`src/rtl/ttl_out_array.sv`:
```
// ttl_out_array: per-channel TTL pattern words for external serializers, with level and one-shot hold modes.
// Optional global level override is compiled in when TTL_OUT_OVERRIDE_EN is defined.
module ttl_out_array #(
    parameter int NUM_CH    = 8,
    parameter int SER_WIDTH = 8,
    parameter int LEN_W     = 16
) (
    input  logic                        clk,
    input  logic                        reset,
    input  logic                        data_valid,
    input  logic [NUM_CH*SER_WIDTH-1:0] data_in,
    input  logic [NUM_CH-1:0]           ch_mask,
    input  logic [NUM_CH-1:0]           mode_oneshot,
    input  logic [NUM_CH-1:0]           invert,
    input  logic [LEN_W-1:0]            hold_len,
    input  logic                        override_en,
    input  logic [NUM_CH-1:0]           override_value,
    output logic [NUM_CH*SER_WIDTH-1:0] ser_data,
    output logic [NUM_CH-1:0]           level,
    output logic [NUM_CH-1:0]           busy,
    output logic                        collision
);

    logic [NUM_CH-1:0]           last_q;
    logic [NUM_CH-1:0]           last_d;
    logic [LEN_W-1:0]            timer_q [NUM_CH];
    logic [LEN_W-1:0]            timer_d [NUM_CH];
    logic [NUM_CH*SER_WIDTH-1:0] ser_d;
    logic [NUM_CH-1:0]           busy_d;
    logic                        hit_d;
    logic                        ovr_on;
    logic [NUM_CH-1:0]           ovr_val;

`ifdef TTL_OUT_OVERRIDE_EN
    assign ovr_on  = override_en;
    assign ovr_val = override_value;
`else
    // Override ports stay on the boundary but are deliberately left unconnected to any logic.
    logic unused_override;
    assign unused_override = ^{override_en, override_value};
    assign ovr_on  = 1'b0;
    assign ovr_val = '0;
`endif

    // Next-state per channel: override beats load, load beats the one-shot countdown.
    always_comb begin
        hit_d = 1'b0;
        for (int c = 0; c < NUM_CH; c++) begin
            logic [SER_WIDTH-1:0] word;
            logic                 msb;
            word       = {SER_WIDTH{last_q[c]}};
            msb        = data_in[c*SER_WIDTH + SER_WIDTH - 1];
            last_d[c]  = last_q[c];
            timer_d[c] = '0;
            if (ovr_on) begin
                word      = {SER_WIDTH{ovr_val[c]}};
                last_d[c] = ovr_val[c];
            end else if (data_valid && ch_mask[c]) begin
                word = data_in[c*SER_WIDTH +: SER_WIDTH];
                if (timer_q[c] != '0) begin
                    hit_d = 1'b1;
                end
                if (mode_oneshot[c]) begin
                    // A zero hold length means the loaded word is the whole pulse.
                    last_d[c]  = msb & (|hold_len);
                    timer_d[c] = msb ? hold_len : '0;
                end else begin
                    last_d[c] = msb;
                end
            end else if (mode_oneshot[c] && timer_q[c] != '0) begin
                timer_d[c] = timer_q[c] - 1'b1;
                if (timer_q[c] == LEN_W'(1)) begin
                    last_d[c] = 1'b0;
                end
            end
            ser_d[c*SER_WIDTH +: SER_WIDTH] = word ^ {SER_WIDTH{invert[c]}};
            busy_d[c] = (timer_d[c] != '0);
        end
    end

    // All outputs are registered so every input reaches the pins exactly one cycle later.
    always_ff @(posedge clk or posedge reset) begin
        if (reset) begin
            last_q    <= '0;
            ser_data  <= '0;
            level     <= '0;
            busy      <= '0;
            collision <= 1'b0;
            for (int c = 0; c < NUM_CH; c++) begin
                timer_q[c] <= '0;
            end
        end else begin
            last_q    <= last_d;
            ser_data  <= ser_d;
            level     <= last_d ^ invert;
            busy      <= busy_d;
            collision <= hit_d;
            for (int c = 0; c < NUM_CH; c++) begin
                timer_q[c] <= timer_d[c];
            end
        end
    end

endmodule

```
`config.mk`:
```
export PLATFORM = ihp-sg13g2
export DESIGN_NAME = ttl_out_array
export DESIGN_NICKNAME = d
export VERILOG_FILES = /design/src/rtl/ttl_out_array.sv
export SDC_FILE = /design/constraint.sdc
export NUM_CORES = 1
export LEC_CHECK = 0
export ABC_AREA = 0
export ABC_CLOCK_PERIOD_IN_PS = 6700
export BUFFER_PORTS_ARGS = -buffer_cell sg13g2_buf_2
export CAP_MARGIN = 15
export CORE_MARGIN = 20
export CORE_UTILIZATION = 45
export CTS_BUF_LIST = sg13g2_buf_16
export DETAILED_ROUTE_END_ITERATION = 7
export PLACE_DENSITY = 0.72
export SKIP_LAST_GASP = 1
export SYNTH_ARGS = -nofsm -noshare
export SYNTH_HDL_FRONTEND = slang
export SYNTH_SLANG_ARGS = --single-unit
export TNS_END_PERCENT = 1
```
`constraint.sdc`:
```
create_clock -name clk -period 6.7 [get_ports clk]
set_input_delay 2.01 -clock clk [delete_from_list [all_inputs] [get_ports clk]]
set_output_delay 2.01 -clock clk [all_outputs]
set_load 0.01 [all_outputs]
```
==> metrics, run 1 <==
Metal4 Track Usage GR 0.00107; Post-CTS Hold Fix Bufs 0; maximum clock path buffer count 3; worst clock skew 3.93 ps; syn nets 1374; sequential fraction of the synthesis area 0.507; Max rail drop VDD 2.78 mV; drt wl/cell 30.5 µm; GRT Residual Overflow 0; fin util 0.528; Finished Cell Area 24100 µm²; crit path time final 3860 ps; syn_area_per_cell 16.7 µm²; clock sinks 217; cells on worst reg2reg path 5; crit path capture type flop; quantity of gates resized following cts 0; Area Overhead vs Synth 14.8%; most crowded layer after global routing Metal2; hold_sp timer_q[95]; Worst-Skew Late Latency 250 ps; Final period util 0.576; largest net degree at the start of global routing 9; core box area 45600 µm²; Hold Path Sink timer_q[95]; Metal2 global-route usage 0.223; Die H 256 µm; vias 9506; Final ANT Viol Nets 0; Hold Crit Depth 2; tap cells 0; Data arrival, critical path 3970 ps; number of global-route vias before repair 9557; PwrDens 216 nW/µm²; leakage 1490 nW; final setup TNS 0 ps; Detailed Route Iter0 Violations 624; synth cell count leaders dfrbpq_1, o21ai_1, nand2_1; Fmax achieved 0.259 GHz; clk slew on worst S/H paths 30 ps; vias per cell 6.47; Slew Limit Fails 0; synth unique cells 33; maxcap violations 0; Placed Area 22500 µm²; Hold Fails Final Rpt 0; worst r2r dst collision; top cells by area, synth dfrbpq_1, xnor2_1, o21ai_1; Hold Crit Class flop to flop; Critical Path Source Type input port; first-pass GRT wire length 67.2 mm; Slew @ Worst Pin 699 ps; Layout Nets 1586; Die W 256 µm; Synth Cell Area 21000 µm²; relative slew slack 0.721; Die ar. 65500 µm²; Antenna Cells 0; number of DRC violations after detailed routing 0; reg2reg start timer_q[74]; Crit path required time 6820 ps; max-fanout violation count 0; outcome finished clean; global placement routability congestion 0.541; CTS tree done; post-synth top area cell dfrbpq_1; DP HPWL 34.4 mm; initial antenna violation count 0; GRT Metal3 Usage 0.137; Primary FF master, synth dfrbpq_1; Syn. warnings 1; Pre-antenna DRT Iters 5; R2R setup slack 4910 ps; Yosys top cell area share 0.507; gr usage total 0.0879; Initial Utilization 0.460; H-tree depth 2; port bufs 187; Total Wirelength 44.8 mm; Worst Path Max Fanout 7; Syn Inst Count 1258; Setup Viol. Count Final 0; Synth Register Bits 217; Crit Path Category input port to flop; Root Driver buf_16; CTS buffer count 33; row cnt 56; share of layout cells above drive strength 1 0.159; most common cell in the netlist dfrbpq_1; Post-CTS Setup Bufs 0; RSZ-0062 raised after global routing no; Ports 197
[metal layers]
metal   share of wire  wire (µm)
Metal5        0.00018          8
Metal3           0.44      19600
Metal4          0.028       1270
Metal2           0.53      23900
[metrics by stage]
step | power (W) | instances | hold slack [ps] | setup WS (ps)
after floorplan | 0.00372 | 1258 | 290 | 808
after global placement | 0.00402 | 1435 | 313 | 2720
after detailed placement | 0.00405 | 1435 | 316 | 2680
after CTS | 0.00518 | 1470 | 325 | 2950
after global routing | 0.00542 | 1470 | 342 | 2760
final | 0.00519 | 1470 | 322 | 2840
[critical path: stages]
cell and delay (ps):
buf_2 130, nor4_1 260, nand4_1 650, nor2_2 490, a21o_1 200, mux2_1 130
xnor2_1 100
[how the worst max path moves through the flow]
stage / startpoint / endpoint / slack [ps] / depth (start not counted)
2_1_floorplan: reset / busy[0] / 810 / 1
3_3_place_gp: hold_len[9] / level[5] / 2720 / 7
3_5_place_dp: hold_len[5] / level[5] / 2680 / 7
4_1_cts: hold_len[5] / level[5] / 2950 / 7
5_1_grt: hold_len[9] / level[5] / 2760 / 7
6_report: hold_len[5] / level[5] / 2840 / 7
[layout by cell type, fill, tap and decap left out, types with 33 or more instances in the layout]
| master | n |
|---|---|
| buf_16 | 34 |
| nor2b_1 | 33 |
| nor2_1 | 41 |
| buf_2 | 187 |
| buf_1 | 101 |
| o21ai_1 | 153 |
| xnor2_1 | 104 |
| a21oi_1 | 73 |
| inv_1 | 36 |
| nor3_1 | 45 |
| and2_1 | 36 |
| dfrbpq_1 | 217 |
| nand2_1 | 139 |
| xor2_1 | 40 |
[layout make-up]
cell class,instances,area [µm²]
Clock buffer,34,1540
Timing Repair Buffer,288,2430
Fill cell,2535,21500
Inverter,35,191
Multi-Input combinational cell,895,9270
Sequential cell,217,10600
Clock inverter,1,5.44
[power by group]
part / switching, W / internal (W)
Clock: 0.000375 / 0.000738
Sequential: 0.000218 / 0.00234
Combinational: 0.000836 / 0.000680
[sequential cells by signal, indices dropped and copies added (netlist names)]
| signal | count |
|---|---|
| timer_q | 128 |
| level | 8 |
| ser_data | 64 |
| last_q | 8 |
| busy | 8 |
| collision | 1 |
[cells by family (layout without fill, tap and decap cells)]
kind of cell,after synthesis,count (layout),share of synthesized area
simple gates,469,469,0.210
compound gates,276,276,0.128
flops,217,217,0.507
buf+inv,146,358,0.0505
xor+xnor,144,144,0.0997
mux,6,6,0.00519
Power figures use the tool's default switching activity.
==> inputs of run 2 (changes only) <==
ABC_CLOCK_PERIOD_IN_PS = 3700   (was 6700)
clock period = 3.7 ns   (was 6.7 ns; I/O delays follow)
==> metrics, run 2 (synthesis results as in run 1) <==
Final ANT Viol Nets 0 (unchanged); gr usage total 0.0880 (was 0.0879); Root Driver buf_16 (unchanged); CTS buffer count 33 (unchanged); Ports 197 (unchanged); leading cell type in the layout, fill and taps excluded dfrbpq_1 (unchanged); clk slew on worst S/H paths 20 ps (was 30 ps); clock sinks 217 (unchanged); Crit path required time 3820 ps (was 6820 ps); Critical Path Source Type input port (unchanged); outcome finished clean (unchanged); Total Power 0.00940 W (was 0.00519 W); Crit path max-delay family simple AND/OR/NAND/NOR gates (unchanged); Pre-antenna DRT Iters 5 (unchanged); Detailed Route Iter0 Violations 450 (was 624); Fmax achieved 0.409 GHz; leakage 1480 nW (was 1490 nW); Finished Cell Area 24100 µm² (about the same); Post-CTS Setup Bufs 0 (unchanged); Hold Fails Final Rpt 0 (unchanged); Antenna Cells 0 (unchanged); Hold Crit Class flop to flop (unchanged); maximum clock path buffer count 3 (unchanged); relative slew slack 0.835 (was 0.721); RSZ-0062 raised after global routing no (unchanged); Net Switching 0.00259 W (was 0.00143 W); maxcap violations 0 (unchanged); Placed Area 22500 µm² (about the same); Largest register FFs 128 (unchanged); R2R setup slack 1690 ps (was 4910 ps); number of DRC violations after detailed routing 0 (unchanged); largest stage delay on the critical path 220 ps (was 650 ps); fin util 0.528 (about the same); Final period util 0.661; number of global-route vias before repair 9599 (was 9557); core box area 45600 µm² (unchanged); most frequent cells in the layout dfrbpq_1, buf_2, o21ai_1 (unchanged); CP bufs+invs 2 (was 1); largest net degree at the start of global routing 9 (unchanged); Cell Int Power 0.00681 W (was 0.00376 W); Setup Viol. Count Final 0 (unchanged); fin worst setup slack 1250 ps (was 2840 ps); global placement routability congestion 0.545 (was 0.541); Die H 256 µm (unchanged); Slew @ Worst Pin 413 ps (was 699 ps); Initial Utilization 0.460 (unchanged); WL Metal3 19.9 mm (was 19.6 mm); share of layout cells above drive strength 1 0.161 (was 0.159); drt wl/cell 30.6 µm (was 30.5 µm); leading registers by flop count timer_q (128), ser_data (64) (unchanged); crit path capture type flop (unchanged); Worst Path Max Fanout 8 (was 7); clock share of power 0.215 (about the same); crit path time final 2450 ps; first-pass GRT wire length 67.7 mm (was 67.2 mm); tap cells 0 (unchanged); worst clock skew 4.52 ps (was 3.93 ps); Net Sw Frac 0.276 (was 0.275); final setup TNS 0 ps (unchanged); row cnt 56 (unchanged); quantity of gates resized following cts 0 (unchanged); Die ar. 65500 µm² (unchanged); Data arrival, critical path 2570 ps (was 3970 ps); Crit Path Category input port to flop (unchanged); H-tree depth 2 (unchanged); dpl ws 1000 ps (was 2680 ps); vias per cell 6.54 (was 6.47); Area Overhead vs Synth 14.9% (was 14.8%); Seq pwr share 0.493 (about the same); Post-CTS Hold Fix Bufs 0 (unchanged); most flop-heavy register timer_q (unchanged); GRT Residual Overflow 0 (unchanged); Worst-Skew Late Latency 250 ps (about the same); WL Metal4 1.43 mm (was 1.27 mm); Max rail drop VDD 5.78 mV (was 2.78 mV); crit-path cells buf_2 -> buf_1 -> nand2_1 -> and3_1 -> a221oi_1 -> and4_1 -> nand4_1 -> or4_1 (was buf_2 -> nor4_1 -> nand4_1 -> nor2_2 -> a21o_1 -> mux2_1 -> xnor2_1); DP HPWL 34.7 mm (was 34.4 mm); PwrDens 390 nW/µm² (was 216 nW/µm²); combinational power share 0.292 (about the same); Layout Nets 1586 (unchanged); Die W 256 µm (unchanged); Total Wirelength 45.0 mm (was 44.8 mm); CTS tree done (unchanged); port bufs 187 (unchanged); wl on Metal2 23.8 mm (was 23.9 mm); Slew Limit Fails 0 (unchanged); Fillers 2559 (was 2535); initial antenna violation count 0 (unchanged); slowest CP cell nand2_1 (was nand4_1); max-fanout violation count 0 (unchanged); vias 9616 (was 9506)
## run 2: cell count changes in the layout (fill, tap and decap cells not counted)
cell / before / now
buf_1: 101 / 98
inv_2: 0 / 1
inv_1: 36 / 35
buf_2: 187 / 190
## run 2: final timing paths
kind                               from            to  cells past startpoint
max                          data_valid       busy[1]                      8
min                         timer_q[95]   timer_q[95]                      2
max reg2reg                timer_q[122]       busy[0]                      8
min reg2reg                 timer_q[95]   timer_q[95]                      2
max in group asynchronous         reset  timer_q[103]                      6
min in group asynchronous         reset   timer_q[82]                      2
## run 2: cell type report
class,instances,area (µm²),area share
Clock inverter,1,5.44,0.000226
Inverter,35,192,0.00799
Clock buffer,34,1540,0.0640
Multi-Input combinational cell,895,9270,0.385
Sequential cell,217,10600,0.441
Timing Repair Buffer,288,2430,0.101
## run 2: per-stage QoR
stage / hold WS, ps / instances
floorplan: 290 / 1258
global placement: 307 / 1435
detailed placement: 318 / 1435
CTS: 325 / 1470
global route: 341 / 1470
finish: 326 / 1470
## run 2: worst min-delay path, cell delays in order (launching register included)
cell and delay (ps):
dfrbpq_1 190, nand2_1 50, o21ai_1 50
## run 2: routing by layer
metal	part of all wire	vias up	GRT usage
Metal1	-	4896	-
Metal2	0.53	4531	0.223
Metal3	0.44	187	0.137
Metal4	0.032	2	0.00220
Metal5	0.00029	-	0
## run 2: power by group through the flow
stage | Sequential, W | Clock, W | Combinational (W)
after CTS | 0.00463 | 0.00203 | 0.00273
final | 0.00463 | 0.00202 | 0.00275
after global placement | 0.00463 | 0 | 0.00266
after floorplan | 0.00457 | 0 | 0.00214
after detailed placement | 0.00465 | 0 | 0.00270
after global routing | 0.00470 | 0.00212 | 0.00302
==> inputs of run 3 (changes only) <==
ABC_CLOCK_PERIOD_IN_PS = 2200   (was 3700)
PLACE_DENSITY = 0.74   (was 0.72)
clock period = 2.2 ns   (was 3.7 ns; I/O delays follow)
==> metrics, run 3 (synthesis results as in run 1) <==
crit path time final 1810 ps; tap cells 0 (unchanged); Post-CTS Setup Bufs 0 (unchanged); leakage 1480 nW (about the same); global placement routability congestion 0.538 (was 0.545); Hold Path Sink timer_q[95] (unchanged); GRT Residual Overflow 0 (unchanged); Crit Path Category input port to flop (unchanged); Hold Crit Depth 2 (unchanged); Final ANT Viol Nets 0 (unchanged); Initial Utilization 0.460 (unchanged); crit path capture type flop (unchanged); Slew @ Worst Pin 432 ps (was 413 ps); RSZ-0062 raised after global routing no (unchanged); share of layout cells above drive strength 1 0.160 (was 0.161); Total Wirelength 45.5 mm (was 45.0 mm); clock sinks 217 (unchanged); maxcap violations 0 (unchanged); Pre-antenna DRT Iters 5 (unchanged); most flop-heavy register timer_q (unchanged); Die ar. 65500 µm² (unchanged); Hold Crit Class flop to flop (unchanged); Total Power 0.0158 W (was 0.00940 W); Root Driver buf_16 (unchanged); drt wl/cell 30.5 µm (was 30.6 µm); clk slew on worst S/H paths 20 ps (about the same); most frequent cells in the layout dfrbpq_1, buf_2, o21ai_1 (unchanged); Worst Path Max Fanout 8 (unchanged); port bufs 187 (unchanged); DP HPWL 35.0 mm (was 34.7 mm); worst clock skew 4.13 ps (was 4.52 ps); R2R setup slack 410 ps (was 1690 ps); first-pass GRT wire length 68.7 mm (was 67.7 mm); fin worst setup slack 394 ps (was 1250 ps); Final period util 0.821; relative slew slack 0.828 (was 0.835); hold_ws 318 ps (was 326 ps); Ports 197 (unchanged); Die H 256 µm (unchanged); worst r2r dst busy[3] (was busy[0]); CTS tree done (unchanged); CTS buffer count 33 (unchanged); leading registers by flop count timer_q (128), ser_data (64) (unchanged); Placed Area 22700 µm² (was 22500 µm²); Post-CTS Hold Fix Bufs 0 (unchanged); quantity of gates resized following cts 0 (unchanged); Worst-Skew Late Latency 250 ps (about the same); Crit path required time 2320 ps (was 3820 ps); cells on worst reg2reg path 6 (was 8); Antenna Cells 0 (unchanged); dpl ws 134 ps (was 1000 ps); leading cell type in the layout, fill and taps excluded dfrbpq_1 (unchanged); Hold Fails Final Rpt 0 (unchanged); Critical Path Source Type input port (unchanged); Setup Viol. Count Final 0 (unchanged); outcome finished clean (unchanged); vias 9668 (was 9616); max-fanout violation count 0 (unchanged); final setup TNS 0 ps (unchanged); number of global-route vias before repair 9657 (was 9599); core box area 45600 µm² (unchanged); Slew Limit Fails 0 (unchanged); initial antenna violation count 0 (unchanged); number of DRC violations after detailed routing 0 (unchanged); H-tree depth 2 (unchanged); largest net degree at the start of global routing 9 (unchanged); Die W 256 µm (unchanged); row cnt 56 (unchanged); Max rail drop VDD 12.6 mV (was 5.78 mV); PwrDens 652 nW/µm² (was 390 nW/µm²); vias per cell 6.48 (was 6.54); Layout Nets 1607 (was 1586); Data arrival, critical path 1920 ps (was 2570 ps); hold_sp timer_q[95] (unchanged); Area Overhead vs Synth 15.8% (was 14.9%); Finished Cell Area 24300 µm² (was 24100 µm²); reg2reg start timer_q[74] (was timer_q[122]); gr usage total 0.0896 (was 0.0880); Fmax achieved 0.554 GHz; Largest register FFs 128 (unchanged); maximum clock path buffer count 3 (unchanged); Detailed Route Iter0 Violations 538 (was 450)
## run 3: cell count changes in the layout (fill, tap and decap cells not counted)
cell	previous run	this run
buf_1	98	118
inv_4	0	1
inv_2	1	0
buf_8	0	2
buf_2	190	189
## run 3: metal layers
layer,up-vias,routed length [µm],GRT usage
Metal3,258,19900,0.139
Metal2,4470,23500,0.225
Metal4,2,2000,0.00367
Metal5,-,23,0.000159
Metal1,4938,-,-
## run 3: cell type report
cell class,count,area (µm²)
timing repair buffer,309,2620
fill,2525,21400
inverter,35,196
clock inverter,1,5.44
clock buffer,34,1540
multi-input combinational,895,9270
sequential,217,10600
## run 3: stage by stage
step | utilization | instances
floorplan | - | 1258
global placement | 0.498 | 1456
detailed placement | 0.498 | 1456
CTS | 0.532 | 1491
global route | 0.532 | 1491
finish | 0.532 | 1491
## run 3: worst max-delay path: stages
cell and delay [ps]:
buf_2 130, buf_1 210, and2_1 160, nor2_1 170, o21ai_1 280, buf_1 190
o21ai_1 110
## run 3: worst max path at each step
stage	from	to	depth (start not counted)
finish	data_valid	timer_q[92]	7
global route	timer_q[74]	busy[3]	6
CTS	data_valid	busy[2]	8
detailed placement	data_valid	timer_q[92]	7
global placement	data_valid	busy[1]	8
floorplan	reset	busy[0]	1
## run 3: power by group
group          total, W  internal (W)  switching (W)
Combinational   0.00463       0.00208        0.00255
Clock           0.00340       0.00225        0.00116
Sequential      0.00778       0.00712       0.000657
